<file path="src/rtl/mioc_mem_seq_if.sv">
// Buffered Z80 bus plus DRAM/ROM strobe bundle for the MIOC memory sequencer.
// The master side drives the bus; the slave side is the sequencer.
interface mioc_mem_seq_if #(
    parameter int NUM_CAS  = 2,
    parameter int MAP_BITS = 4
);
    logic                BMREQ_N;
    logic                BRFSH_N;
    logic                IORQ_N;
    logic                N_BWR;
    logic [15:0]         BA;
    logic [MAP_BITS-1:0] BD;

    logic                RAS_N;
    logic                MUX;
    logic [NUM_CAS-1:0]  CAS_N;
    logic                BOOTROMCS_N;
    logic                AUXROMCS_N;
    logic [MAP_BITS-1:0] MAP_Q;
    logic                BUSY;

    modport master (
        output BMREQ_N, BRFSH_N, IORQ_N, N_BWR, BA, BD,
        input  RAS_N, MUX, CAS_N, BOOTROMCS_N, AUXROMCS_N, MAP_Q, BUSY
    );

    modport slave (
        input  BMREQ_N, BRFSH_N, IORQ_N, N_BWR, BA, BD,
        output RAS_N, MUX, CAS_N, BOOTROMCS_N, AUXROMCS_N, MAP_Q, BUSY
    );
endinterface

</file>
<file path="src/rtl/mioc_mem_seq.sv">
// MIOC memory sequencer: RAS/MUX/CAS strobe timing for NUM_CAS DRAM banks,
// ROM chip selects, and the I/O-writable memory-map register.
//
// state | meaning
// IDLE  | waiting for a memory request
// ROW   | RAS low, row address on the mux
// COL   | RAS low, column address on the mux
// ACT   | CAS or ROM select asserted for the latched target
// REF   | RAS-only refresh
// PRE   | precharge, all strobes inactive
module mioc_mem_seq #(
    parameter int         NUM_CAS   = 2,
    parameter int         MAP_BITS  = 4,
    parameter logic [7:0] MAP_PORT  = 8'h7F,
    parameter int         T_RAS_MUX = 1,
    parameter int         T_MUX_CAS = 1,
    parameter int         T_CAS_MIN = 2,
    parameter int         T_PRE     = 2,
    parameter int         T_REF     = 3
) (
    input logic           B_PHI,
    input logic           RST_N,
    mioc_mem_seq_if.slave bus
);

    function automatic int imax(input int a, input int b);
        return (a > b) ? a : b;
    endfunction

    localparam int T_MAX = imax(imax(imax(T_RAS_MUX, T_MUX_CAS), imax(T_CAS_MIN, T_PRE)), T_REF);
    localparam int CNT_W = $clog2(T_MAX) + 1;

    typedef logic [CNT_W-1:0] cnt_t;
    typedef enum logic [2:0] {S_IDLE, S_ROW, S_COL, S_ACT, S_REF, S_PRE} state_t;
    typedef enum logic [1:0] {TGT_NONE, TGT_BOOT, TGT_AUX, TGT_BANK} tgt_t;

    state_t              state, state_nxt;
    cnt_t                cnt, cnt_nxt;
    tgt_t                tgt, tgt_nxt, tgt_dec;
    logic [1:0]          bank, bank_nxt, bank_dec;
    logic                ras_nxt, mux_nxt, boot_nxt, aux_nxt, act_nxt;
    logic [NUM_CAS-1:0]  cas_nxt;
    logic                map_wr;
    logic [MAP_BITS-1:0] map_q;
    logic                unused_ba;

    assign map_wr    = !bus.IORQ_N && !bus.N_BWR && (bus.BA[7:0] == MAP_PORT);
    assign unused_ba = ^bus.BA[14:8];

    // Decode always sees the pre-write map, so a same-edge write cannot steer this access.
    always_comb begin
        tgt_dec  = TGT_NONE;
        bank_dec = 2'd0;
        if (!bus.BA[15]) begin
            case (map_q[1:0])
                2'b00: tgt_dec = TGT_BOOT;
                2'b01: tgt_dec = TGT_BANK;
                2'b10: tgt_dec = TGT_AUX;
                default: begin
                    if (NUM_CAS > 1) begin
                        tgt_dec  = TGT_BANK;
                        bank_dec = 2'd1;
                    end
                end
            endcase
        end else if (int'(map_q[3:2]) < NUM_CAS) begin
            tgt_dec  = TGT_BANK;
            bank_dec = map_q[3:2];
        end
    end

    always_comb begin
        state_nxt = state;
        cnt_nxt   = cnt;
        tgt_nxt   = tgt;
        bank_nxt  = bank;
        case (state)
            S_IDLE: begin
                if (!bus.BMREQ_N && !bus.BRFSH_N) begin
                    state_nxt = S_REF;
                    cnt_nxt   = cnt_t'(T_REF - 1);
                end else if (!bus.BMREQ_N) begin
                    state_nxt = S_ROW;
                    cnt_nxt   = cnt_t'(T_RAS_MUX - 1);
                    tgt_nxt   = tgt_dec;
                    bank_nxt  = bank_dec;
                end
            end
            S_ROW: begin
                if (bus.BMREQ_N) begin
                    state_nxt = S_PRE;
                    cnt_nxt   = cnt_t'(T_PRE - 1);
                end else if (cnt == '0) begin
                    state_nxt = S_COL;
                    cnt_nxt   = cnt_t'(T_MUX_CAS - 1);
                end else begin
                    cnt_nxt = cnt - cnt_t'(1);
                end
            end
            S_COL: begin
                if (bus.BMREQ_N) begin
                    state_nxt = S_PRE;
                    cnt_nxt   = cnt_t'(T_PRE - 1);
                end else if (cnt == '0) begin
                    state_nxt = S_ACT;
                    cnt_nxt   = cnt_t'(T_CAS_MIN - 1);
                end else begin
                    cnt_nxt = cnt - cnt_t'(1);
                end
            end
            S_ACT: begin
                if (cnt != '0) begin
                    cnt_nxt = cnt - cnt_t'(1);
                end else if (bus.BMREQ_N) begin
                    state_nxt = S_PRE;
                    cnt_nxt   = cnt_t'(T_PRE - 1);
                end
            end
            S_REF: begin
                if (cnt == '0) begin
                    state_nxt = S_PRE;
                    cnt_nxt   = cnt_t'(T_PRE - 1);
                end else begin
                    cnt_nxt = cnt - cnt_t'(1);
                end
            end
            S_PRE: begin
                if (cnt == '0) begin
                    state_nxt = S_IDLE;
                    cnt_nxt   = '0;
                end else begin
                    cnt_nxt = cnt - cnt_t'(1);
                end
            end
            default: begin
                state_nxt = S_IDLE;
                cnt_nxt   = '0;
            end
        endcase
    end

    // Strobes are derived from the next state so that they register together with it.
    always_comb begin
        ras_nxt  = !(state_nxt inside {S_ROW, S_COL, S_ACT, S_REF});
        mux_nxt  = state_nxt inside {S_COL, S_ACT};
        act_nxt  = (state_nxt == S_ACT);
        boot_nxt = !(act_nxt && tgt_nxt == TGT_BOOT);
        aux_nxt  = !(act_nxt && tgt_nxt == TGT_AUX);
        cas_nxt  = '1;
        for (int i = 0; i < NUM_CAS; i++) begin
            cas_nxt[i] = !(act_nxt && tgt_nxt == TGT_BANK && int'(bank_nxt) == i);
        end
    end

    always_ff @(posedge B_PHI or negedge RST_N) begin
        if (!RST_N) begin
            state           <= S_IDLE;
            cnt             <= '0;
            tgt             <= TGT_NONE;
            bank            <= 2'd0;
            map_q           <= '0;
            bus.RAS_N       <= 1'b1;
            bus.MUX         <= 1'b0;
            bus.CAS_N       <= '1;
            bus.BOOTROMCS_N <= 1'b1;
            bus.AUXROMCS_N  <= 1'b1;
            bus.BUSY        <= 1'b0;
        end else begin
            state           <= state_nxt;
            cnt             <= cnt_nxt;
            tgt             <= tgt_nxt;
            bank            <= bank_nxt;
            if (map_wr) begin
                map_q <= bus.BD;
            end
            bus.RAS_N       <= ras_nxt;
            bus.MUX         <= mux_nxt;
            bus.CAS_N       <= cas_nxt;
            bus.BOOTROMCS_N <= boot_nxt;
            bus.AUXROMCS_N  <= aux_nxt;
            bus.BUSY        <= (state_nxt != S_IDLE);
        end
    end

    assign bus.MAP_Q = map_q;

endmodule
</file>
<file path="src/flat_wrapper.sv">
// flat-port wrapper written by rule: the top's interface ports become plain ports
module mioc_mem_seq_flat 
#(
    parameter int         NUM_CAS   = 2,
    parameter int         MAP_BITS  = 4,
    parameter logic [7:0] MAP_PORT  = 8'h7F,
    parameter int         T_RAS_MUX = 1,
    parameter int         T_MUX_CAS = 1,
    parameter int         T_CAS_MIN = 2,
    parameter int         T_PRE     = 2,
    parameter int         T_REF     = 3
)
  (B_PHI, RST_N, bus_BMREQ_N, bus_BRFSH_N, bus_IORQ_N, bus_N_BWR, bus_BA, bus_BD, bus_RAS_N, bus_MUX, bus_CAS_N, bus_BOOTROMCS_N, bus_AUXROMCS_N, bus_MAP_Q, bus_BUSY);
  mioc_mem_seq_if #(.NUM_CAS(NUM_CAS), .MAP_BITS(MAP_BITS)) bus_i ();
  input logic B_PHI;
  input logic RST_N;
  input wire logic [$bits(bus_i.BMREQ_N)-1:0] bus_BMREQ_N;
  input wire logic [$bits(bus_i.BRFSH_N)-1:0] bus_BRFSH_N;
  input wire logic [$bits(bus_i.IORQ_N)-1:0] bus_IORQ_N;
  input wire logic [$bits(bus_i.N_BWR)-1:0] bus_N_BWR;
  input wire logic [$bits(bus_i.BA)-1:0] bus_BA;
  input wire logic [$bits(bus_i.BD)-1:0] bus_BD;
  output wire logic [$bits(bus_i.RAS_N)-1:0] bus_RAS_N;
  output wire logic [$bits(bus_i.MUX)-1:0] bus_MUX;
  output wire logic [$bits(bus_i.CAS_N)-1:0] bus_CAS_N;
  output wire logic [$bits(bus_i.BOOTROMCS_N)-1:0] bus_BOOTROMCS_N;
  output wire logic [$bits(bus_i.AUXROMCS_N)-1:0] bus_AUXROMCS_N;
  output wire logic [$bits(bus_i.MAP_Q)-1:0] bus_MAP_Q;
  output wire logic [$bits(bus_i.BUSY)-1:0] bus_BUSY;
  assign bus_i.BMREQ_N = bus_BMREQ_N;
  assign bus_i.BRFSH_N = bus_BRFSH_N;
  assign bus_i.IORQ_N = bus_IORQ_N;
  assign bus_i.N_BWR = bus_N_BWR;
  assign bus_i.BA = bus_BA;
  assign bus_i.BD = bus_BD;
  assign bus_RAS_N = bus_i.RAS_N;
  assign bus_MUX = bus_i.MUX;
  assign bus_CAS_N = bus_i.CAS_N;
  assign bus_BOOTROMCS_N = bus_i.BOOTROMCS_N;
  assign bus_AUXROMCS_N = bus_i.AUXROMCS_N;
  assign bus_MAP_Q = bus_i.MAP_Q;
  assign bus_BUSY = bus_i.BUSY;
  mioc_mem_seq #(.NUM_CAS(NUM_CAS), .MAP_BITS(MAP_BITS), .MAP_PORT(MAP_PORT), .T_RAS_MUX(T_RAS_MUX), .T_MUX_CAS(T_MUX_CAS), .T_CAS_MIN(T_CAS_MIN), .T_PRE(T_PRE), .T_REF(T_REF)) u_core (.B_PHI(B_PHI), .RST_N(RST_N), .bus(bus_i));
endmodule
</file>
<file path="config.mk">
export PLATFORM = asap7
export DESIGN_NAME = mioc_mem_seq_flat
export DESIGN_NICKNAME = d
export VERILOG_FILES = /design/src/rtl/mioc_mem_seq_if.sv /design/src/rtl/mioc_mem_seq.sv /design/src/flat_wrapper.sv
export SDC_FILE = /design/constraint.sdc
export NUM_CORES = 1
export LEC_CHECK = 0
export BUFFER_PORTS_ARGS = -buffer_cell BUFx2_ASAP7_75t_R
export CORE_ASPECT_RATIO = 0.8
export CORE_MARGIN = 3
export CORE_UTILIZATION = 55
export CORNER = TC
export DETAILED_ROUTE_END_ITERATION = 16
export PLACE_DENSITY = 0.83
export SLEW_MARGIN = 20
export SYNTH_ARGS = -nofsm -noshare
export SYNTH_HDL_FRONTEND = slang
export SYNTH_SLANG_ARGS = --single-unit
</file>
<file path="constraint.sdc">
# times in ps, capacitances in fF
create_clock -name B_PHI -period 450 [get_ports B_PHI]
set_input_delay 112.5 -clock B_PHI [delete_from_list [all_inputs] [get_ports B_PHI]]
set_output_delay 112.5 -clock B_PHI [all_outputs]
set_load 3 [all_outputs]
</file>
==> results of run 1 <==
-- how the worst min path moves through the flow --
| stage | startpoint | end | slack, ps | depth (start not counted) |
|---|---|---|---|---|
| after floorplan | u_core.bank[1]$_DFF_PN0_ | u_core.bank[1]$_DFF_PN0_ | 54 | 1 |
| after global placement | u_core.bank[1]$_DFF_PN0_ | u_core.bank[1]$_DFF_PN0_ | 57 | 1 |
| after detailed placement | u_core.bank[1]$_DFF_PN0_ | u_core.bank[1]$_DFF_PN0_ | 58 | 1 |
| after CTS | u_core.bank[1]$_DFF_PN0_ | u_core.bank[1]$_DFF_PN0_ | 57 | 1 |
| after global routing | u_core.bank[1]$_DFF_PN0_ | u_core.bank[1]$_DFF_PN0_ | 57 | 1 |
| final | u_core.bank[1]$_DFF_PN0_ | u_core.bank[1]$_DFF_PN0_ | 56 | 1 |
-- worst max-delay path, delay by kind of cell, from the launching register on --
kind	cells	cell delay (ps)
flip-flops	1	104
buffers and inverters	2	80
-- final cells by class --
| type | count | area (um^2) |
|---|---|---|
| multi-input combinational | 77 | 8.28 |
| fill | 145 | 7.64 |
| sequential | 20 | 7.58 |
| timing repair buffer | 29 | 2.11 |
| inverter | 24 | 1.05 |
| tap | 34 | 0.991 |
| tie | 20 | 0.875 |
| clock buffer | 3 | 0.219 |
-- power by group through the flow --
stage / combinational [uW] / clock (uW) / sequential [uW]
2_1_floorplan: 128 / 0 / 82.7
3_3_place_gp: 125 / 0 / 94.1
3_5_place_dp: 127 / 0 / 94.6
4_1_cts: 127 / 21.8 / 92.9
5_1_grt: 133 / 23.2 / 94.5
6_report: 127 / 21.3 / 93.3
-- metal layers --
layer | GRT usage (%) | vias up | wire [um]
M1 | - | 495 | -
M2 | 5.70 | 650 | 113
M3 | 5.20 | 67 | 143
M4 | 3.96 | 8 | 75
M5 | 0.565 | 0 | 10
M6 | 0 | 0 | 0
M7 | 0 | - | 0
-- cell families after synthesis --
| family | Yosys count |
|---|---|
| xor+xnor | 1 |
| simple gates | 46 |
| compound gates | 30 |
| other cells | 1 |
| buf+inv | 30 |
| flops | 20 |
-- metrics by stage --
stage,instances,hold slack (ps),area [um^2],power [uW]
4_1_cts,207,56.9,21.1,242
5_1_grt,207,57.3,21.1,251
6_report,207,56.1,21.1,241
2_1_floorplan,147,54.3,18.3,210
3_3_place_gp,204,57.4,20.9,219
3_5_place_dp,204,57.8,20.9,221
-- flip-flops by register name, indices dropped and copies added, names as in the netlist --
register,flops
u_core.bank,2
u_core.bus.AUXROMCS_N,1
u_core.bus.BOOTROMCS_N,1
u_core.bus.BUSY,1
u_core.bus.CAS_N,2
u_core.bus.MAP_Q,4
u_core.bus.RAS_N,1
u_core.cnt,3
u_core.state,3
u_core.tgt,2
-- cells in the final DEF, fill, tap and decap left out, drive strengths merged --
master,instances
OR4,3
NAND2,11
OR2,5
AO31,2
OA33,1
BUF,32
AOI21,1
XNOR2,1
NAND3,2
INV,24
AO21,4
OA21,9
TIEHI,20
AND2,3
AND3,9
AO221,1
NOR2,4
OR3,7
AO32,2
DFFASRHQN,20
OAI21,5
AND4,2
OA211,3
OA31,2
==> key figures, run 1 <==
Run status
  • Outcome: complete, no violations

Floorplan
  • Die Footprint: 136 um^2
  • Row cnt: 17
  • Top-Level Pins: 37
  • Total core area: 28.8 um^2
  • Initial Util: 60.9%
  • Die width: 12.3 um
  • Chip Height: 11.0 um

Clock network
  • H-tree level count: 1
  • Clock sinks: 20
  • # Post-CTS Setup Buffers: 0
  • # hold bufs at CTS: 0
  • CTS tree: done
  • CTS buffer count: 3
  • Clock root cell: BUFx2
  • PostCTS Resize Cnt: 0
  • Skew-Pair Late Insertion Delay: 45 ps
  • Clock-pin slew on the worst setup and hold paths: 31 ps
  • Max Buffers Root-to-Sink: 2

Logic synthesis
  • Gate Count Post-Synth: 128
  • Sequential share of the synthesized area: a little over two fifths
  • Simple-gate area share of the yosys netlist: 24.9%
  • Xor/xnor cell area share of the yosys netlist: 1.00%
  • Largest family of logic cells by synthesized area: simple AND/OR/NAND/NOR gates
  • Asr flop ratio synth: 100%
  • Adder-cell share of the synthesized area: 0%
  • Yosys warnings: 1
  • Yosys top cell by area: DFFASRHQNx1
  • Synth unique cells: 27
  • Commonest cells post-synth: INVx1 (24), DFFASRHQNx1 (20), NAND2x1 (11), OA21x2 (9), AND3x1 (8)
  • Compound-cell area share of the yosys netlist: 21.4%
  • Synth top area cells: DFFASRHQNx1 (43%), INVx1 (6.0%), NAND2x1 (5.5%), OA21x2 (5.3%), AND3x1 (4.0%)
  • FF+latch count, synth: 20
  • Synthesized area per cell: ~0.14 um^2
  • Dominant cell by count in the synthesized netlist: INVx1
  • Synth Cell Area: about 17 um^2
  • Yosys top cell area share: between 40 and 50%
  • Synth Flop Type: DFFASRHQNx1

Detailed routing
  • Initial DRT Pass Iterations: 2
  • Initial DRC Count: 23
  • DR vias: 1,220
  • DR vias/cell: between 5 and 6
  • DR WL/cell: 1.66 um
  • DRC violations left: 0
  • Total Routed Length: approximately 340 um
  • ANT nets after route: 0

Timing
  • Crit path time final: between 300 and 400 ps
  • Fmax: approximately 2.9 GHz
  • Worst-margin pin slew: between 100 and 150 ps
  • Setup violations, final: 0
  • Setup_tns: 0 ps
  • Final Hold Vio Count: 0
  • Tcrit/Tclk final: 76.1%
  • Slew Limit Fails: 0
  • Unrepaired setup endpoints after global routing: no
  • Setup WS post-layout: 107 ps
  • Clock skew: 3.75 ps
  • Worst slew margin relative to its limit: 64.9%

Power
  • Leak: ~0.014 uW
  • Switching Fraction: between 40% and 50%
  • Logic pwr share: 52.5%
  • Clk pwr share: 8.8%
  • PD cells: 11,400 nW/um^2
  • P_sw: ~100 uW
  • P_int: 142 uW
  • Peak supply drop: about 2.4 mV
  • Sequential power share: 38.7%

Setup path
  • Critical Path AT: 230 ps
  • Crit path to: bus_MUX
  • Worst r2r path cells: 5
  • CP startpoint: u_core.state[1]$_DFF_PN0_
  • CP Max Fanout: 13
  • Critical path's slowest cell: DFFASRHQNx1
  • FF-to-FF End: u_core.bus.RAS_N$_DFF_PN1_
  • Critical Path Sink Type: output pin
  • Worst reg2reg setup slack: 171 ps
  • Worst path max stage delay: roughly 100 ps
  • Worst reg2reg path startpoint: u_core.state[0]$_DFF_PN0_
  • Startpoint Class: flip-flop
  • CP Class: reg2out
  • Worst EP required: ~340 ps
  • CP Cell Sequence: INVx1 -> BUFx2

Cells and area
  • Ant diodes: 0
  • Post-Route Utilization: between 70% and 80%
  • # nets final: 201
  • Synthesis-to-finish area growth: 20.7%
  • Ratio of cells with drive above 1 in the final layout: around a third

Job
  • Max_cap viols: 0

Global routing
  • Remaining Overflow, GRT: 0
  • Vias in the first global route: ~1,200
  • First-pass GRT wire length: 550 um
  • All-Layer GR Usage: under 10%
  • Largest net degree at the start of global routing: 21

Placed design
  • Pre-CTS setup slack: between 100 and 150 ps
  • Port bufs: 29
  • Routability cong.: 0.491
  • Hpwl dp: about 290 um

Hold path
  • Hold Crit Class: reg2reg
Power figures use the tool's default switching activity.
==> run 2, diff against run 1 <==
--- a/config.mk
+++ b/config.mk
@@ -8,10 +8,10 @@
 export BUFFER_PORTS_ARGS = -buffer_cell BUFx2_ASAP7_75t_R
 export CORE_ASPECT_RATIO = 0.8
 export CORE_MARGIN = 3
-export CORE_UTILIZATION = 55
+export CORE_UTILIZATION = 53
 export CORNER = TC
 export DETAILED_ROUTE_END_ITERATION = 16
-export PLACE_DENSITY = 0.83
+export PLACE_DENSITY = 0.81
 export SLEW_MARGIN = 20
 export SYNTH_ARGS = -nofsm -noshare
 export SYNTH_HDL_FRONTEND = slang
==> constraint.sdc (replaced) <==
# times in ps, capacitances in fF
create_clock -name B_PHI -period 317 [get_ports B_PHI]
set_input_delay 79.25 -clock B_PHI [delete_from_list [all_inputs] [get_ports B_PHI]]
set_output_delay 79.25 -clock B_PHI [all_outputs]
set_load 3 [all_outputs]
==> run 2 against run 1 <==
Clock power increased by 99%. Critical path depth is 4 higher. Cell count rose by 2.9%. Count of clock-buffer cells in the layout grew 1. Sequential power is 30% higher. Worst hold slack lost 18 ps. Core utilization is 3.7 points lower. Worst setup slack got worse by 54 ps. Die area grew 1.8%. Critical path type is now reg2reg. Critical endpoint is now u_core.bus.CAS_N[1]$_DFF_PN1_. Largest power group unchanged.
==> key figures, run 2 (synthesis gave the netlist of run 1 again) <==
Cells and area
  • Ratio of cells with drive above 1 in the final layout: 35.0% (+1.5 points)
  • Synthesis-to-finish area growth: 23.5%
  • Max reg flops: 4 (unchanged)
  • Most common cell after layout, fill and taps aside: BUFx2
  • # nets final: 204 (+1.5%)
  • Most frequent cells in the layout: BUFx2 (32), INVx1 (24), DFFASRHQNx1 (20), TIEHIx1 (20), NAND2x1 (11)
  • Ant diodes: 0 (unchanged)
  • Final std cells w/o fill: 213 (+2.9%)

Timing
  • Tcrit/Tclk final: 83.2%
  • Final Hold Vio Count: 0 (unchanged)
  • Slew Limit Fails: 0 (unchanged)
  • Unrepaired setup endpoints after global routing: no
  • Worst-margin pin slew: 93.6 ps (-18.9 ps)
  • Fmax: about 3.8 GHz
  • Setup violations, final: 0 (unchanged)
  • Crit path time final: 264 ps
  • Setup_tns: 0 ps (unchanged)
  • Worst slew margin relative to its limit: 70.8% (+5.9 points)
  • Clock skew: 4.57 ps (+0.828 ps)

Placed design
  • Routability cong.: 0.501 (+2.1%)
  • Placed Cells: 208 (+2.0%)
  • Hpwl dp: 295 um (+0.14%)
  • Port bufs: 29 (unchanged)

Clock network
  • Max Buffers Root-to-Sink: 2 (unchanged)
  • CTS tree: done
  • Skew-Pair Late Insertion Delay: 46 ps (about the same)
  • PostCTS Resize Cnt: 0 (unchanged)
  • CTS buffer count: 3 (unchanged)
  • Clock root cell: BUFx2
  • Clock-pin slew on the worst setup and hold paths: 34 ps (+3 ps)
  • Clock sinks: 20 (unchanged)
  • H-tree level count: 1 (unchanged)

Setup path
  • Worst r2r path cells: 6 (+1)
  • CP Class: reg2reg
  • Critical Path AT: 307 ps (+77 ps)
  • Startpoint Class: flip-flop
  • CP Max Fanout: 10 (-3)
  • Critical Path Sink Type: flip-flop
  • Worst EP required: 360 ps (+23 ps)

Floorplan
  • Initial Util: 56.5% (-4.4 points)
  • Total core area: 31.0 um^2 (+7.7%)
  • Die Footprint: 138 um^2 (+1.8%)
  • Row cnt: 18 (+1)
  • Chip Height: 11.1 um (+0.85%)
  • Top-Level Pins: 37 (unchanged)
  • Die width: 12.4 um (+0.96%)

Global routing
  • First-pass GRT wire length: 550 um (unchanged)
  • Largest net degree at the start of global routing: 21 (unchanged)
  • All-Layer GR Usage: 3.13% (+0.035 points)
  • Vias in the first global route: 1,226 (+3.5%)
  • Remaining Overflow, GRT: 0 (unchanged)

Detailed routing
  • DRC violations left: 0 (unchanged)
  • Detail Route M4 WL: 53 um (-29%)
  • Initial DRT Pass Iterations: 3 (+1)
  • DRT M2 WL: 105 um (-7.1%)
  • Total Routed Length: 350 um (+2.0%)
  • DR vias/cell: 6.01 (+2.0%)
  • DR WL/cell: 1.64 um (-0.83%)
  • M3 wire length: 155 um (+8.4%)
  • ANT nets after route: 0 (unchanged)
  • DR vias: 1,281 (+5.0%)
  • Initial DRC Count: 58 (+150%)

Hold path
  • Hold Crit Class: in2async

Power
  • PD cells: 16,800 nW/um^2 (+47%)
  • Leak: 0.0150 uW (+4.2%)
  • Peak supply drop: 3.45 mV (+46%)

Run status
  • Outcome: complete, no violations

Job
  • Max_cap viols: 0 (unchanged)
==> run 2: cell count changes in the layout (fill, tap and decap cells not counted), sizes merged <==
cell / change
BUF: +4
==> run 2: critical path, cell delays in order, from the launching register on <==
cell,delay [ps]
DFFASRHQNx1,73
BUFx3,34
NAND3x1,16
OR3x1,41
OA31x2,30
OR4x1,40
OR2x2,24
==> run 2: final timing paths <==
path                                            from                               to  slack [ps]
max                        u_core.state[1]$_DFF_PN0_    u_core.bus.CAS_N[1]$_DFF_PN1_          53
max in group asynchronous                      RST_N       u_core.bus.RAS_N$_DFF_PN1_         227
min in group B_PHI                         bus_BD[1]  u_core.bus.MAP_Q[1]$_DFFE_PN0P_          49
max reg2reg                u_core.state[1]$_DFF_PN0_    u_core.bus.CAS_N[1]$_DFF_PN1_          53
min                                            RST_N         u_core.bank[0]$_DFF_PN0_          39
min reg2reg                 u_core.bank[1]$_DFF_PN0_         u_core.bank[1]$_DFF_PN0_          57
==> run 2: cell type report <==
cell class	count	area (um^2)
fill	169	9.36
tap	36	1.05
sequential	20	7.58
inverter	24	1.05
multi-input combinational	77	8.28
clock buffer	4	0.394
timing repair buffer	32	2.38
tie	20	0.875
==> run 2: layer usage <==
layer  vias up  track usage, %  part of all wire [%]
M2         680            5.61                    30
M4          17            2.42                    15
M5           0            2.09                    10
M1         502               -                     -
M6           0               0                     0
M3          82            5.45                    44
M7           -               0                     0
==> run 2: power by group <==
group          switching, uW  total (uW)  leakage (uW)  internal [uW]
Combinational            102         200        0.0109           98.6
Sequential              21.9         121       0.00369           98.6
Clock                   21.9        42.3      0.000443           20.3
Total                    146         363        0.0150            218
==> run 2: through the flow <==
step | utilization [%] | power (uW) | worst slack (ps) | instance area (um^2) | hold WS [ps]
2_1_floorplan | - | 299 | 68.0 | 18.3 | 52.6
3_3_place_gp | 68.2 | 316 | 47.5 | 21.1 | 57.0
3_5_place_dp | 68.2 | 321 | 45.5 | 21.1 | 57.8
4_1_cts | 69.5 | 361 | 6.66 | 21.5 | 39.6
5_1_grt | 69.8 | 377 | 44.8 | 21.6 | 38.8
6_report | 69.8 | 363 | 53.3 | 21.6 | 38.6
==> run 2: timing repair <==
| action | CTS | global route |
|---|---|---|
| hold buffers | 0 | 0 |
| setup endpoints to repair | 0 | 1 |
| setup buffers | 0 | 1 |
==> run 3, diff against run 2 <==
--- a/config.mk
+++ b/config.mk
@@ -8,10 +8,10 @@
 export BUFFER_PORTS_ARGS = -buffer_cell BUFx2_ASAP7_75t_R
 export CORE_ASPECT_RATIO = 0.8
 export CORE_MARGIN = 3
-export CORE_UTILIZATION = 53
+export CORE_UTILIZATION = 48
 export CORNER = TC
 export DETAILED_ROUTE_END_ITERATION = 16
-export PLACE_DENSITY = 0.81
+export PLACE_DENSITY = 0.77
 export SLEW_MARGIN = 20
 export SYNTH_ARGS = -nofsm -noshare
 export SYNTH_HDL_FRONTEND = slang
==> constraint.sdc (replaced) <==
# times in ps, capacitances in fF
create_clock -name B_PHI -period 236 [get_ports B_PHI]
set_input_delay 59 -clock B_PHI [delete_from_list [all_inputs] [get_ports B_PHI]]
set_output_delay 59 -clock B_PHI [all_outputs]
set_load 3 [all_outputs]
==> run 3 against run 2 <==
The flow now finishes with violations (negative setup slack). Core utilization is 1.1 points higher. Routed wire length up 12%. Critical path depth stayed put. Power grew 60%. Maximum frequency increased by 6.3%. Register-to-register slack worse by 65 ps. Worst hold slack got worse by 19 ps. Combinational power is 93% higher. Clock skew down 0.48 ps.
==> key figures, run 3 (synthesis gave the netlist of run 1 again) <==
Setup path
  • Worst reg2reg setup slack: -12 ps (-65 ps)
  • Startpoint Class: flip-flop
  • Worst reg2reg path startpoint: u_core.state[1]$_DFF_PN0_
  • FF-to-FF End: u_core.bus.CAS_N[1]$_DFF_PN1_
  • CP Max Fanout: 4 (-6)
  • Critical Path Sink Type: flip-flop
  • CP Class: reg2reg
  • Critical Path AT: 290 ps (-17 ps)
  • Worst r2r path cells: 6 (unchanged)
  • Worst EP required: 278 ps (-82 ps)

Detailed routing
  • Initial DRT Pass Iterations: 4 (+1)
  • Detail Route M4 WL: 72 um (+36%)
  • Initial DRC Count: 23 (-60%)
  • Max Used Layer: M5
  • M3 wire length: 179 um (+15%)
  • DRT M2 WL: 121 um (+15%)
  • ANT nets after route: 0 (unchanged)
  • DR vias/cell: 5.87 (-2.3%)
  • Total Routed Length: 393 um (+12%)
  • DR vias: 1,398 (+9.1%)
  • DR WL/cell: 1.65 um (+0.49%)
  • DRC violations left: 0 (unchanged)

Power
  • PD cells: 24,000 nW/um^2 (+43%)
  • P_int: 361 uW (+66%)
  • Switching Fraction: 38.0% (-2.1 points)
  • Sequential power share: 26.9% (-6.3 points)
  • Clk pwr share: 6.9% (-4.7 points)
  • Logic pwr share: 66.2% (+11 points)
  • Leak: 0.0195 uW (+30%)
  • P_sw: 221 uW (+52%)
  • Peak supply drop: 5.73 mV (+66%)
  • Power Total: 583 uW (+60%)

Clock network
  • Clock-pin slew on the worst setup and hold paths: 31 ps (-3 ps)
  • CTS tree: done
  • Max Buffers Root-to-Sink: 2 (unchanged)
  • Skew-Pair Late Insertion Delay: 46 ps (about the same)
  • H-tree level count: 1 (unchanged)
  • Clock sinks: 20 (unchanged)
  • CTS buffer count: 3 (unchanged)
  • Clock root cell: BUFx2
  • # hold bufs at CTS: 0 (unchanged)

Global routing
  • Remaining Overflow, GRT: 0 (unchanged)
  • Largest net degree at the start of global routing: 21 (unchanged)
  • Vias in the first global route: 1,354 (+10%)
  • First-pass GRT wire length: 633 um (+15%)
  • All-Layer GR Usage: 3.32% (+0.19 points)

Timing
  • Crit path time final: 248 ps (-15.7 ps)
  • Worst slew margin relative to its limit: 70.7% (about the same)
  • Final Hold Vio Count: 0 (unchanged)
  • Unrepaired setup endpoints after global routing: yes
  • Setup WS post-layout: -11.9 ps (-65.3 ps)
  • Setup violations, final: 7 (+7)
  • Clock skew: 4.09 ps (-0.482 ps)
  • Fmax: 4.03 GHz (+6.3%)
  • Tcrit/Tclk final: 105% (+22 points)
  • Slew Limit Fails: 0 (unchanged)
  • Worst-margin pin slew: 93.7 ps (+0.132 ps)

Cells and area
  • Ant diodes: 0 (unchanged)
  • Synthesis-to-finish area growth: 39.1%
  • Most frequent cells in the layout: BUFx2 (31), BUFx3 (22), INVx1 (21)
  • Ratio of cells with drive above 1 in the final layout: 45.0% (+10 points)
  • Max reg flops: 4 (unchanged)
  • Post-Route Utilization: 70.8% (+1.1 points)
  • Most common cell after layout, fill and taps aside: BUFx2
  • # nets final: 228 (+12%)

Floorplan
  • Row cnt: 19 (+1)
  • Top-Level Pins: 37 (unchanged)
  • Chip Height: 11.4 um (+2.4%)
  • Die width: 12.8 um (+2.6%)
  • Total core area: 34.4 um^2 (+11%)
  • Die Footprint: 145 um^2 (+5.0%)
  • Initial Util: 50.9% (-5.6 points)

Hold path
  • Hold Crit Class: in2async

Run status
  • Failing checks: negative setup slack
  • Outcome: finished, violations left

Placed design
  • Port bufs: 29 (unchanged)
  • Hpwl dp: 312 um (+5.6%)
  • Routability cong.: 0.514 (+2.6%)
  • Pre-CTS setup slack: -10.7 ps (-56.2 ps)

Job
  • Max_cap viols: 0 (unchanged)
==> run 3: worst max path at each step <==
| stage | slack (ps) | to | start |
|---|---|---|---|
| 6_report | -12 | u_core.bus.CAS_N[1]$_DFF_PN1_ | u_core.state[1]$_DFF_PN0_ |
| 2_1_floorplan | -9 | u_core.bus.RAS_N$_DFF_PN1_ | u_core.cnt[0]$_DFFE_PN0P_ |
| 5_1_grt | -18 | u_core.bus.CAS_N[1]$_DFF_PN1_ | u_core.state[1]$_DFF_PN0_ |
| 4_1_cts | -9 | u_core.bus.CAS_N[0]$_DFF_PN1_ | u_core.state[1]$_DFF_PN0_ |
| 3_5_place_dp | -11 | u_core.bus.MAP_Q[1]$_DFFE_PN0P_ | bus_BA[5] |
| 3_3_place_gp | -6 | u_core.bus.MAP_Q[0]$_DFFE_PN0P_ | bus_BA[5] |
==> run 3: power groups by stage <==
stage / registers, uW / logic (uW) / clock network (uW)
floorplan: 158 / 245 / 0
detailed placement: 159 / 301 / 0
global route: 159 / 401 / 43.7
CTS: 156 / 365 / 41.6
finish: 157 / 386 / 40.5
global placement: 158 / 299 / 0
==> run 3: layer usage <==
layer,GRT usage (%),up-vias
M7,0,-
M2,5.64,733
M5,1.14,0
M6,0,0
M1,-,549
M4,3.18,19
M3,6.42,97
==> run 3: critical path: stages, from the launching register on <==
cell and delay [ps]:
DFFASRHQNx1 70, BUFx3 28, NAND3x1 13, OR3x1 41
OA31x2 28, OR4x1 38, OR2x2 25
==> run 3: layout make-up <==
cell class	count	area, um^2
well taps	38	1.11
flip-flops and latches	20	7.58
repair buffers	56	4.96
clock buffers	3	0.219
fillers	166	10.0
multi-input cells	77	8.46
tie cells	20	0.875
inverters	24	1.14
==> run 3: what timing repair did <==
action,in CTS,in global routing
gates resized for setup,12,2
endpoints found under the setup margin,8,8
hold endpoints to repair,0,0
setup buffers,9,4
pin swaps,10,3
==> run 3: metrics by stage <==
| step | TNS [ps] | hold WS, ps | cells | cell area, um^2 |
|---|---|---|---|---|
| after global routing | -77.2 | 20.1 | 238 | 24.3 |
| after global placement | -39.9 | 57.9 | 222 | 22.3 |
| after floorplan | -17.3 | 32.3 | 147 | 18.4 |
| after CTS | -24.1 | 19.6 | 234 | 23.9 |
| after detailed placement | -66.6 | 57.7 | 222 | 22.3 |
| final | -37.6 | 20.0 | 238 | 24.3 |
